$ cat config.mk
export PLATFORM = ihp-sg13g2
export DESIGN_NAME = phase_scheduler_flat
export DESIGN_NICKNAME = d
export VERILOG_FILES = /design/src/rtl/phase_scheduler_if.sv /design/src/rtl/phase_scheduler.sv /design/src/flat_wrapper.sv
export SDC_FILE = /design/constraint.sdc
export NUM_CORES = 1
export LEC_CHECK = 0
export BUFFER_PORTS_ARGS = -buffer_cell sg13g2_buf_4
export CORE_AREA = 20 20 164 124
export CTS_CLUSTER_DIAMETER = 30
export DETAILED_ROUTE_END_ITERATION = 8
export DIE_AREA = 0 0 184 144
export GPL_ROUTABILITY_DRIVEN = 0
export GPL_TIMING_DRIVEN = 0
export MAX_ROUTING_LAYER = Metal4
export PLACE_DENSITY = 0.38
export SLEW_MARGIN = 10
export SYNTH_ARGS = -nofsm -noshare
export SYNTH_HDL_FRONTEND = slang
export SYNTH_SLANG_ARGS = --single-unit
$ cat constraint.sdc
create_clock -name clk -period 1.9 [get_ports clk]
set_input_delay 0.095 -clock clk [delete_from_list [all_inputs] [get_ports clk]]
set_output_delay 0.095 -clock clk [all_outputs]
set_load 0.05 [all_outputs]
$ cat src/rtl/phase_scheduler_if.sv
// Stage handshake bundle for phase_scheduler: pause/game-over/done requests
// into the scheduler; stage enables, phase code, frame and watchdog status out.
interface phase_scheduler_if #(
  parameter int FRAME_W = 8
);
  logic               pause_i;
  logic               game_over_i;
  logic               d_inp_i;
  logic               d_act_i;
  logic               d_disp_i;
  logic               e_inp_o;
  logic               e_act_o;
  logic               e_disp_o;
  logic [2:0]         phase_o;
  logic [FRAME_W-1:0] frame_o;
  logic               timeout_o;
  logic [3:0]         to_cnt_o;

  modport master (
    input  pause_i, game_over_i,
    input  d_inp_i, d_act_i, d_disp_i,
    output e_inp_o, e_act_o, e_disp_o,
    output phase_o, frame_o,
    output timeout_o, to_cnt_o
  );

  modport slave (
    output pause_i, game_over_i,
    output d_inp_i, d_act_i, d_disp_i,
    input  e_inp_o, e_act_o, e_disp_o,
    input  phase_o, frame_o,
    input  timeout_o, to_cnt_o
  );
endinterface

$ cat src/rtl/phase_scheduler.sv
// Sequences input/action/display stages one at a time with a per-phase watchdog.
// Ports: clk, rst_n (async low), ena (freeze when low), bus (master side).
module phase_scheduler #(
  parameter int TO_CYCLES = 50000,
  parameter int TO_W      = 16,
  parameter int FRAME_W   = 8
) (
  input  logic                clk,
  input  logic                rst_n,
  input  logic                ena,
  phase_scheduler_if.master   bus
);

  typedef enum logic [2:0] {
    S_IDLE    = 3'd0,
    S_INPUT   = 3'd1,
    S_ACTION  = 3'd2,
    S_DISPLAY = 3'd3,
    S_PAUSED  = 3'd4,
    S_OVER    = 3'd5
  } state_t;

  localparam logic [TO_W-1:0] LIMIT = TO_W'(TO_CYCLES - 1);

  state_t          state;
  state_t          nxt;
  logic [TO_W-1:0] wd;
  logic            active;
  logic            done;
  logic            adv;
  logic            to_evt;

  always_comb begin
    nxt    = state;
    active = 1'b0;
    done   = 1'b0;
    unique case (1'b1)
      state == S_INPUT: begin
        active = 1'b1;
        done   = bus.d_inp_i;
      end
      state == S_ACTION: begin
        active = 1'b1;
        done   = bus.d_act_i;
      end
      state == S_DISPLAY: begin
        active = 1'b1;
        done   = bus.d_disp_i;
      end
      default: ;
    endcase

    // A done on the limit edge wins: it is a normal advance.
    adv    = active && (done || wd == LIMIT);
    to_evt = adv && !done;

    case (state)
      S_IDLE:    nxt = S_INPUT;
      S_INPUT:   if (adv) nxt = S_ACTION;
      S_ACTION:
        if (adv)
          nxt = bus.game_over_i ? S_OVER : S_DISPLAY;
      S_DISPLAY:
        if (adv)
          nxt = bus.pause_i ? S_PAUSED : S_INPUT;
      S_PAUSED:  if (!bus.pause_i) nxt = S_INPUT;
      S_OVER:    nxt = S_OVER;
      default:   nxt = S_IDLE;
    endcase
  end

  always_ff @(posedge clk or negedge rst_n) begin
    if (!rst_n) begin
      state         <= S_IDLE;
      wd            <= '0;
      bus.e_inp_o   <= 1'b0;
      bus.e_act_o   <= 1'b0;
      bus.e_disp_o  <= 1'b0;
      bus.phase_o   <= 3'd0;
      bus.frame_o   <= '0;
      bus.timeout_o <= 1'b0;
      bus.to_cnt_o  <= 4'd0;
    end else if (ena) begin
      state         <= nxt;
      // Enables decode the next state so they flip on the same edge.
      bus.e_inp_o   <= (nxt == S_INPUT);
      bus.e_act_o   <= (nxt == S_ACTION);
      bus.e_disp_o  <= (nxt == S_DISPLAY) || (nxt == S_OVER);
      bus.phase_o   <= nxt;
      bus.timeout_o <= to_evt;
      if (to_evt && bus.to_cnt_o != 4'd15)
        bus.to_cnt_o <= bus.to_cnt_o + 4'd1;
      if (state == S_DISPLAY && adv)
        bus.frame_o <= bus.frame_o + 1'b1;
      if (!active || nxt != state)
        wd <= '0;
      else
        wd <= wd + 1'b1;
    end
  end

endmodule
$ cat src/flat_wrapper.sv
// flat-port wrapper written by rule: the top's interface ports become plain ports
module phase_scheduler_flat 
#(
  parameter int TO_CYCLES = 50000,
  parameter int TO_W      = 16,
  parameter int FRAME_W   = 8
)
  (clk, rst_n, ena, bus_pause_i, bus_game_over_i, bus_d_inp_i, bus_d_act_i, bus_d_disp_i, bus_e_inp_o, bus_e_act_o, bus_e_disp_o, bus_phase_o, bus_frame_o, bus_timeout_o, bus_to_cnt_o);
  phase_scheduler_if #(.FRAME_W(FRAME_W)) bus_i ();
  input  logic clk;
  input  logic rst_n;
  input  logic ena;
  input wire logic [$bits(bus_i.pause_i)-1:0] bus_pause_i;
  input wire logic [$bits(bus_i.game_over_i)-1:0] bus_game_over_i;
  input wire logic [$bits(bus_i.d_inp_i)-1:0] bus_d_inp_i;
  input wire logic [$bits(bus_i.d_act_i)-1:0] bus_d_act_i;
  input wire logic [$bits(bus_i.d_disp_i)-1:0] bus_d_disp_i;
  output wire logic [$bits(bus_i.e_inp_o)-1:0] bus_e_inp_o;
  output wire logic [$bits(bus_i.e_act_o)-1:0] bus_e_act_o;
  output wire logic [$bits(bus_i.e_disp_o)-1:0] bus_e_disp_o;
  output wire logic [$bits(bus_i.phase_o)-1:0] bus_phase_o;
  output wire logic [$bits(bus_i.frame_o)-1:0] bus_frame_o;
  output wire logic [$bits(bus_i.timeout_o)-1:0] bus_timeout_o;
  output wire logic [$bits(bus_i.to_cnt_o)-1:0] bus_to_cnt_o;
  assign bus_i.pause_i = bus_pause_i;
  assign bus_i.game_over_i = bus_game_over_i;
  assign bus_i.d_inp_i = bus_d_inp_i;
  assign bus_i.d_act_i = bus_d_act_i;
  assign bus_i.d_disp_i = bus_d_disp_i;
  assign bus_e_inp_o = bus_i.e_inp_o;
  assign bus_e_act_o = bus_i.e_act_o;
  assign bus_e_disp_o = bus_i.e_disp_o;
  assign bus_phase_o = bus_i.phase_o;
  assign bus_frame_o = bus_i.frame_o;
  assign bus_timeout_o = bus_i.timeout_o;
  assign bus_to_cnt_o = bus_i.to_cnt_o;
  phase_scheduler #(.TO_CYCLES(TO_CYCLES), .TO_W(TO_W), .FRAME_W(FRAME_W)) u_core (.clk(clk), .rst_n(rst_n), .ena(ena), .bus(bus_i));
endmodule
# After elaboration in Yosys (flattened, before gate mapping)
# Index checks and enable logic that the tools add are counted.
# Widths: inputs -> output; s select.
[totals] regBits=35 latch_bits=0 ram_bits=0 romBits=0 input_bits=8 output_inout_bits=19 elab_cells=46 memories=0
[classes] addsub=3 multipliers=0 n_div=0 order_cmp=0 n_eq_ne=12 shifts=0 mux=10 bitwise=0 n_reduce_logical=13
[ops] cell="$mux 3" count=6
[ops] cell="$pmux 3 s6" count=1
[ops] cell="$add 16x1->16 const B" count=1
[ops] cell="$eq 16x16->1 const B" count=1
[ops] cell="$mux 16" count=1
[ops] cell="$eq 3x2->1 const B" count=4
[ops] cell="$eq 3x3->1 const B" count=3
[ops] cell="$add 8x1->8 const B" count=1
[ops] cell="$eq 3x1->1 const B" count=2
[ops] cell="$add 4x1->4 const B" count=1
[ops] cell="$logic_and 1x1->1" count=4
[ops] cell="$ne 4x4->1 const B" count=1
[ops] cell="$reduce_and 2->1" count=2
[ops] cell="$logic_not 3->1" count=1
[ops] cell="$logic_or 1x1->1" count=3
[ops] cell="$ne 3x3->1" count=1
[ops] cell="$pmux 1 s3" count=1
[ops] cell="$reduce_or 3->1" count=1
[ops] cell="$logic_not 1->1" count=2
[ops] cell="$mux 1" count=1

# Depth between registers and ports, before layout
# Gate-level depths: netlist of run 1.
[logic_depth] word_depth=9 mapped_depth=7 ltp_nobuf=5

# Least setup slack after synthesis of run 1
# OpenSTA, ideal clock, no wires.
[synth_timing] path_kind="flip-flop to flip-flop" startpoint="register, netlist name u_core.bus.phase_o[1]" endpoint="register, netlist name u_core.bus.frame_o[6]" setup_time_ns=0.129 t_arrival_ns=1.166 t_required_ns=1.771 setup_slack_ns=0.605 path_stages_with_launch=7 n_path_buf=1 period_less_slack_ns=1.295 cell_sequence="dfrbpq_1 -> buf_8 -> nor2b_2 -> nand3_1 -> nor3_2 -> and4_1 -> xor2_1"

==> impl_metrics.ini, run 1 <==
[timing]
worst_pin_slew_ns = 0.314
slew_viol_final = 0
fin_setup_tns_ns = 0
grt_setup_unrepaired = no
clock_skew_ns = 0.00336
fin_ws_ns = 0.291
drv_fanout = 0
slew-limit-headroom = 0.875
min_period_over_period = 0.847
timing.fmax_mhz = 621
min_period_ns = 1.61
hold_viol = 0
setup_violations = 0

[synthesis]
yosysTopAreaCell = dfrbpq_1
synth_common_cells = dfrbpq_1 (35), inv_1 (17), o21ai_1 (17), nand3_1 (16)
ys_ff_latch = 35
synth.most_common_cell = dfrbpq_1
syn_avg_cell_area_sq_um = 16.7
synth.top_cell.area_share = 0.481
yosysWarnings = 1
synth_nets = 221
ys_seq_area_frac = 0.481
syn_inst = 213
synthFlopType = dfrbpq_1
synthTopCellsByArea = dfrbpq_1 (48%), xnor2_1 (4.9%), o21ai_1 (4.3%)
syn_area_sq_mm = 0.00356
synth_cell_types = 34

[power_and_ir_drop]
worst_ir_drop_vdd_uv = 3780
switching_share = 0.284
power_density_mw_per_mm2 = 589
power.total_mw = 2.51
seq_power_share = 0.490
p_int_mw = 1.80
p_comb_frac = 0.282
power_switching_uw = 711
p_leak_nw = 636
p_clk_frac = 0.228

[floorplan]
n_tap_cell = 0
rows = 26
boundaryPins = 27
initial_core_util = 0.253
core_sq_mm = 0.0141
fp.dieW_um = 184
die_h_um = 144
die_area_sq_mm = 0.0265

[layout]
fin_nets = 269
register_area_sq_mm = 0.00171
drive_above_1_share = 0.182
n_fill_cell = 950
area_growth_pct = 19.3
layout.cells.non_filler = 264
post-route-util = 0.302
multi_input_area_sq_mm = 0.00161
diodes = 0

[clock_network]
post-cts-setup-buffers = 0
ctsHoldBuffers = 0
cts_num_sinks = 35
cts_resized = 0
htreeDepth = 3
clk_latency_ns = 0.17
cts_tree = built
cts-root-buf = buf_8
clkTransAtPathRegs_ns = 0.03
cts_buffers = 9
clock_path_buffers = 2

[routing]
drc_errors = 0
wl_per_cell_um = 27.6
drt_wl_total_um = 7290
drt_first_pass_iters = 4
ant_nets = 0
vias = 1634
vias_per_cell = 6.19
initialDrtViolationCount = 57

[worst_setup_path]
crit_path_end_kind = flip-flop
critPathMaxFanout = 8
worst_ep_required_time_ns = 1.95
arrival_ns = 1.66
startpoint_type = flip-flop
critPathKind = flip-flop to flip-flop

[grt]
grt_start_max_net_pins = 9
first_global_vias = 1815
antenna_found_initial = 0
grt_pass1_wl_um = 11600
grt_util_all_layers = 0.0549
grt_overflow = 0

[run]
cap_viol_max_count = 0

[worst_hold_path]
hold_class = input pin to flip-flop

[run_status]
status = complete, no violations

[placement]
pre_cts_slack_ns = 0.283
dp_hpwl_um = 5710
dp_cells = 250
port_buffers = 25
## kinds of logic (layout without fill, tap and decap cells)
kind of cell | after synthesis | in the layout | share of synthesized area
XOR/XNOR | 15 | 15 | 0.0611
AO/OA/AOI/OAI | 34 | 34 | 0.0992
flip-flops | 35 | 35 | 0.481
buffers and inverters | 26 | 77 | 0.0657
AND/OR/NAND/NOR | 97 | 97 | 0.262
multiplexers | 6 | 6 | 0.0306
## cell usage in the layout (no fill, tap or decap), types with 7 or more instances in the layout
cell type and count:
nor2_1 15, xnor2_1 12, dfrbpq_1 35, buf_8 13, nand3_1 16, inv_1 22, buf_1 14, buf_4 26
a22oi_1 7, nand4_1 9, nand2_1 15, o21ai_1 17
## worst max-delay path, stage by stage (launching register included)
cell	delay [ns]
dfrbpq_1	0.19
buf_8	0.08
buf_1	0.13
nand2b_1	0.16
or3_1	0.15
a22oi_1	0.23
buf_8	0.14
buf_1	0.18
nand4_1	0.16
o21ai_1	0.06
## stage by stage
step,hold WS [ns],area (sq um)
CTS,0.0855,4250
floorplan,0.177,3560
finish,0.0979,4250
global placement,0.274,3930
detailed placement,0.276,4010
global route,0.0848,4250
## registers in the layout (all words and copies together), names as in the netlist
name                  flops
u_core.wd                16
u_core.bus.frame_o        8
u_core.bus.to_cnt_o       4
u_core.bus.phase_o        3
u_core.bus.e_act_o        1
u_core.bus.e_disp_o       1
u_core.bus.e_inp_o        1
u_core.bus.timeout_o      1
## path summary, 6_finish.rpt
kind                                                     end  slack [ns]                               from  cells after the start
hold / removal                u_core.bus.e_inp_o$_DFFE_PN0P_         0.1                        bus_pause_i                      2
min in group asynchronous  u_core.bus.phase_o[2]$_DFFE_PN0P_        0.33                              rst_n                      2
setup / recovery                    u_core.wd[4]$_DFFE_PN0P_        0.29  u_core.bus.phase_o[1]$_DFFE_PN0P_                      9
setup reg to reg                    u_core.wd[4]$_DFFE_PN0P_        0.29  u_core.bus.phase_o[1]$_DFFE_PN0P_                      9
hold reg to reg            u_core.bus.frame_o[7]$_DFFE_PN0P_        0.28  u_core.bus.frame_o[7]$_DFFE_PN0P_                      1
max in group asynchronous     u_core.bus.e_inp_o$_DFFE_PN0P_        0.98                              rst_n                      4
## cell type report
| type | count | area share |
|---|---|---|
| repair buffers | 37 | 0.106 |
| flip-flops and latches | 35 | 0.403 |
| inverters | 17 | 0.0218 |
| clock inverters | 5 | 0.00640 |
| clock buffers | 9 | 0.0499 |
| plain buffers | 9 | 0.0333 |
| multi-input cells | 152 | 0.380 |
## power groups by stage
| stage | clock, mW | combinational (mW) | sequential (mW) |
|---|---|---|---|
| 6_report | 0.570 | 0.707 | 1.23 |
| 5_1_grt | 0.617 | 0.762 | 1.24 |
| 4_1_cts | 0.591 | 0.716 | 1.23 |
| 3_5_place_dp | 0 | 0.712 | 1.24 |
| 3_3_place_gp | 0 | 0.710 | 1.24 |
| 2_1_floorplan | 0 | 0.333 | 1.37 |
## metal layers
layer | wire, um | global-route usage | part of all wire
Metal5 | 0 | - | 0
Metal4 | 6 | 0 | 0.00082
Metal2 | 3190 | 0.0757 | 0.44
Metal3 | 4100 | 0.0818 | 0.56
No activity file was read; power rests on OpenSTA's default activity.
==> run 2, diff against run 1 <==
==> constraint.sdc (replaced) <==
create_clock -name clk -period 1.6 [get_ports clk]
set_input_delay 0.08 -clock clk [delete_from_list [all_inputs] [get_ports clk]]
set_output_delay 0.08 -clock clk [all_outputs]
set_load 0.05 [all_outputs]
==> impl_metrics.ini, run 2 (synthesis results as in run 1) <==
[grt]
grt_overflow = 0
grt_util_all_layers = 0.0549
antenna_found_initial = 0
grt_pass1_wl_um = 11600
grt_start_max_net_pins = 9
first_global_vias = 1816

[timing]
fin_ws_ns = 0.160
worst_pin_slew_ns = 0.314
fin_setup_tns_ns = 0
slew-limit-headroom = 0.875
setup_violations = 0
timing.fmax_mhz = 694
min_period_over_period = 0.900
slew_viol_final = 0
hold_viol = 0
min_period_ns = 1.44
clock_skew_ns = 0.00335
drv_fanout = 0
grt_setup_unrepaired = no

[floorplan]
boundaryPins = 27
n_tap_cell = 0
die_h_um = 144
core_sq_mm = 0.0141
die_area_sq_mm = 0.0265
initial_core_util = 0.253
rows = 26
fp.dieW_um = 184

[power_and_ir_drop]
power_switching_uw = 848
switching_share = 0.284
p_leak_nw = 635
power_density_mw_per_mm2 = 701
p_comb_frac = 0.284
p_clk_frac = 0.227
power.total_mw = 2.99
worst_ir_drop_vdd_uv = 4360
seq_power_share = 0.489
p_int_mw = 2.14

[layout]
layout_commonest_cell = dfrbpq_1
top_register = u_core.wd
largest_reg_flops = 16
fin_nets = 270
diodes = 0
area_growth_pct = 19.6
drive_above_1_share = 0.185
post-route-util = 0.302
top_regs = u_core.wd: 16 flops, u_core.bus.frame_o: 8 flops, u_core.bus.to_cnt_o: 4 flops
layout_common_cells = dfrbpq_1 (35), buf_4 (26), inv_1 (22)

[routing]
wl_metal4_um = 6
ant_nets = 0
drc_errors = 0
wl_metal2_um = 3190
initialDrtViolationCount = 52
vias_per_cell = 6.17
wl_per_cell_um = 27.6
drt_first_pass_iters = 4
drt_wl_total_um = 7310
vias = 1636
wl_metal3_um = 4110

[clock_network]
cts-root-buf = buf_8
ctsHoldBuffers = 0
clock_path_buffers = 2
htreeDepth = 3
clkTransAtPathRegs_ns = 0.03
cts_tree = built
cts_num_sinks = 35
clk_latency_ns = 0.17
cts_buffers = 9

[worst_setup_path]
critical-path-slowest-cell = nor2b_2
critPathMaxFanout = 8
worst_ep_required_time_ns = 1.65
critical_path.max_stage_delay_ns = 0.21
crit_path_cell_trace = buf_8 > buf_1 > nor2b_2 > nand3_1 > nor3_2 > and4_1 > xor2_1
critPathKind = flip-flop to flip-flop
startpoint_type = flip-flop
arrival_ns = 1.49
crit_path_end_kind = flip-flop

[run_status]
status = complete, no violations

[worst_hold_path]
hold_class = input pin to flip-flop

[placement]
port_buffers = 25
pre_cts_slack_ns = -0.0169
dp_hpwl_um = 5710

[run]
cap_viol_max_count = 0
## run 2: routing by layer
metal   track usage  vias to the layer above  part of all wire
Metal3       0.0818                        2              0.56
Metal5            -                        -                 0
Metal2       0.0757                      753              0.44
Metal1            -                      881                 -
Metal4            0                        0           0.00082
## run 2: repair_timing
item	4_1_cts	5_1_grt
setup buffers	1	0
endpoints found under the setup margin	2	1
gates resized for setup	0	1
pin swaps	1	0
## run 2: per-stage QoR
stage / cell area, sq um / hold slack (ns) / std cells
5_1_grt: 4260 / 0.0698 / 265
4_1_cts: 4260 / 0.0705 / 265
3_5_place_dp: 4010 / 0.265 / 250
6_report: 4260 / 0.0828 / 265
3_3_place_gp: 3930 / 0.270 / 238
2_1_floorplan: 3560 / 0.162 / 213
## run 2: worst max-delay path: cells and delay by family (launching register included)
kind,cells,cell delay [ns]
buffers and inverters,2,0.24
flip-flops,1,0.20
XOR/XNOR,1,0.09
AND/OR/NAND/NOR,4,0.80
## run 2: final cells by class
cell class | instances | area (sq um)
Clock buffer | 9 | 212
Sequential cell | 35 | 1710
Inverter | 17 | 92.5
Multi-Input combinational cell | 152 | 1610
Fill cell | 950 | 9840
Clock inverter | 5 | 27.2
Buffer | 9 | 142
Timing Repair Buffer | 38 | 459
## run 2: power by group through the flow
stage          clock network, mW  logic [mW]  registers, mW
6_report                   0.677       0.849           1.46
3_5_place_dp                   0       0.846           1.47
2_1_floorplan                  0       0.396           1.62
3_3_place_gp                   0       0.843           1.47
4_1_cts                    0.702       0.854           1.46
5_1_grt                    0.732       0.912           1.48
## run 2: final timing paths
kind,slack [ns],startpoint,endpoint,depth (start not counted)
min,0.08,bus_pause_i,u_core.bus.e_inp_o$_DFFE_PN0P_,2
max in group asynchronous,0.70,rst_n,u_core.bus.e_inp_o$_DFFE_PN0P_,4
min reg2reg,0.28,u_core.bus.frame_o[7]$_DFFE_PN0P_,u_core.bus.frame_o[7]$_DFFE_PN0P_,1
max,0.16,u_core.bus.phase_o[1]$_DFFE_PN0P_,u_core.bus.frame_o[6]$_DFFE_PN0P_,7
max reg2reg,0.16,u_core.bus.phase_o[1]$_DFFE_PN0P_,u_core.bus.frame_o[6]$_DFFE_PN0P_,7
min in group asynchronous,0.31,rst_n,u_core.bus.phase_o[2]$_DFFE_PN0P_,2
==> run 3, diff against run 2 <==
==> constraint.sdc (replaced) <==
create_clock -name clk -period 1.55 [get_ports clk]
set_input_delay 0.0775 -clock clk [delete_from_list [all_inputs] [get_ports clk]]
set_output_delay 0.0775 -clock clk [all_outputs]
set_load 0.05 [all_outputs]
==> impl_metrics.ini, run 3 (synthesis results as in run 1) <==
[worst_hold_path]
hold_class = input pin to flip-flop

[worst_setup_path]
crit_path_cell_trace = buf_8 > buf_1 > nor2b_2 > nand3_1 > nor3_2 > buf_1 > nand3_1 > xnor2_1
critPathKind = flip-flop to flip-flop
crit_path_end_kind = flip-flop
critical_path.max_stage_delay_ns = 0.22
critical-path-slowest-cell = nor3_2
startpoint_type = flip-flop
critPathMaxFanout = 8
worst_ep_required_time_ns = 1.60
arrival_ns = 1.52

[layout]
multi_input_area_sq_mm = 0.00161
post-route-util = 0.304
n_fill_cell = 952
area_growth_pct = 20.4
layout_commonest_cell = dfrbpq_1
top_register = u_core.wd
drive_above_1_share = 0.182
diodes = 0
fin_nets = 274
register_area_sq_mm = 0.00171
layout_common_cells = dfrbpq_1 (35), buf_4 (26), inv_1 (22)
top_regs = u_core.wd: 16 flops, u_core.bus.frame_o: 8 flops, u_core.bus.to_cnt_o: 4 flops
largest_reg_flops = 16

[timing]
grt_setup_unrepaired = no
slew-limit-headroom = 0.874
drv_fanout = 0
slew_viol_final = 0
fin_setup_tns_ns = 0
timing.fmax_mhz = 684
setup_violations = 0
hold_viol = 0
worst_pin_slew_ns = 0.315
min_period_ns = 1.46
min_period_over_period = 0.943
clock_skew_ns = 0.00376

[routing]
wl_per_cell_um = 27.3
drc_errors = 0
drt_first_pass_iters = 4
vias_per_cell = 6.10
drt_wl_total_um = 7340
vias = 1642
initialDrtViolationCount = 40
ant_nets = 0

[floorplan]
die_h_um = 144
fp.dieW_um = 184
rows = 26
die_area_sq_mm = 0.0265
n_tap_cell = 0
initial_core_util = 0.253
core_sq_mm = 0.0141
boundaryPins = 27

[clock_network]
cts-root-buf = buf_8
cts_num_sinks = 35
ctsHoldBuffers = 0
htreeDepth = 3
cts_buffers = 9
clk_latency_ns = 0.17
cts_tree = built
clock_path_buffers = 2
clkTransAtPathRegs_ns = 0.03

[grt]
grt_start_max_net_pins = 9
grt_util_all_layers = 0.0549
grt_overflow = 0
first_global_vias = 1816
grt_pass1_wl_um = 11600
antenna_found_initial = 0

[placement]
port_buffers = 25
dp_hpwl_um = 5710

[run]
cap_viol_max_count = 0

[power_and_ir_drop]
power.total_mw = 3.10
power_density_mw_per_mm2 = 722
p_leak_nw = 633
worst_ir_drop_vdd_uv = 4470

[run_status]
status = complete, no violations
==> run 3: metal layers <==
layer	GRT usage	wire (um)
Metal5	-	0
Metal3	0.0818	4130
Metal2	0.0757	3200
Metal4	0	6
==> run 3: worst max-delay path, delay by kind of cell, from the launching register on <==
family	cells	cell delay, ns
AND/OR/NAND/NOR	4	0.69
buffers and inverters	3	0.36
flip-flops	1	0.20
XOR/XNOR	1	0.11
==> run 3: final timing paths <==
path	startpoint	to	slack [ns]	cells after the start
hold reg to reg	u_core.bus.frame_o[7]$_DFFE_PN0P_	u_core.bus.frame_o[7]$_DFFE_PN0P_	0.28	1
min in group asynchronous	rst_n	u_core.bus.frame_o[5]$_DFFE_PN0P_	0.31	2
setup / recovery	u_core.bus.phase_o[1]$_DFFE_PN0P_	u_core.bus.frame_o[4]$_DFFE_PN0P_	0.09	8
hold / removal	bus_pause_i	u_core.bus.e_inp_o$_DFFE_PN0P_	0.08	2
setup reg to reg	u_core.bus.phase_o[1]$_DFFE_PN0P_	u_core.bus.frame_o[4]$_DFFE_PN0P_	0.09	8
max in group asynchronous	rst_n	u_core.bus.e_inp_o$_DFFE_PN0P_	0.65	4
==> run 3: timing repair <==
action,4_1_cts,5_1_grt
setup endpoints to repair,3,4
gates resized for setup,0,1
pin swaps,1,1
setup buffers,1,4
==> run 3: through the flow <==
stage	cell area (sq um)	worst slack (ns)	hold slack, ns	cells
detailed placement	4010	-0.0669	0.263	250
global route	4290	0.000238	0.0673	269
finish	4290	0.0881	0.0816	269
global placement	3930	0.257	0.267	238
CTS	4260	0.0546	0.0680	265
floorplan	3560	0.255	0.159	213
==> run 3: layout make-up <==
type | count | share of cell area
flip-flops and latches | 35 | 0.400
multi-input cells | 152 | 0.376
repair buffers | 42 | 0.114
clock buffers | 9 | 0.0495
plain buffers | 9 | 0.0330
inverters | 17 | 0.0216
clock inverters | 5 | 0.00634
==> run 3: power breakdown <==
group	switching (mW)	internal, mW
combinational	0.518	0.371
clock	0.266	0.435
sequential	0.0971	1.41
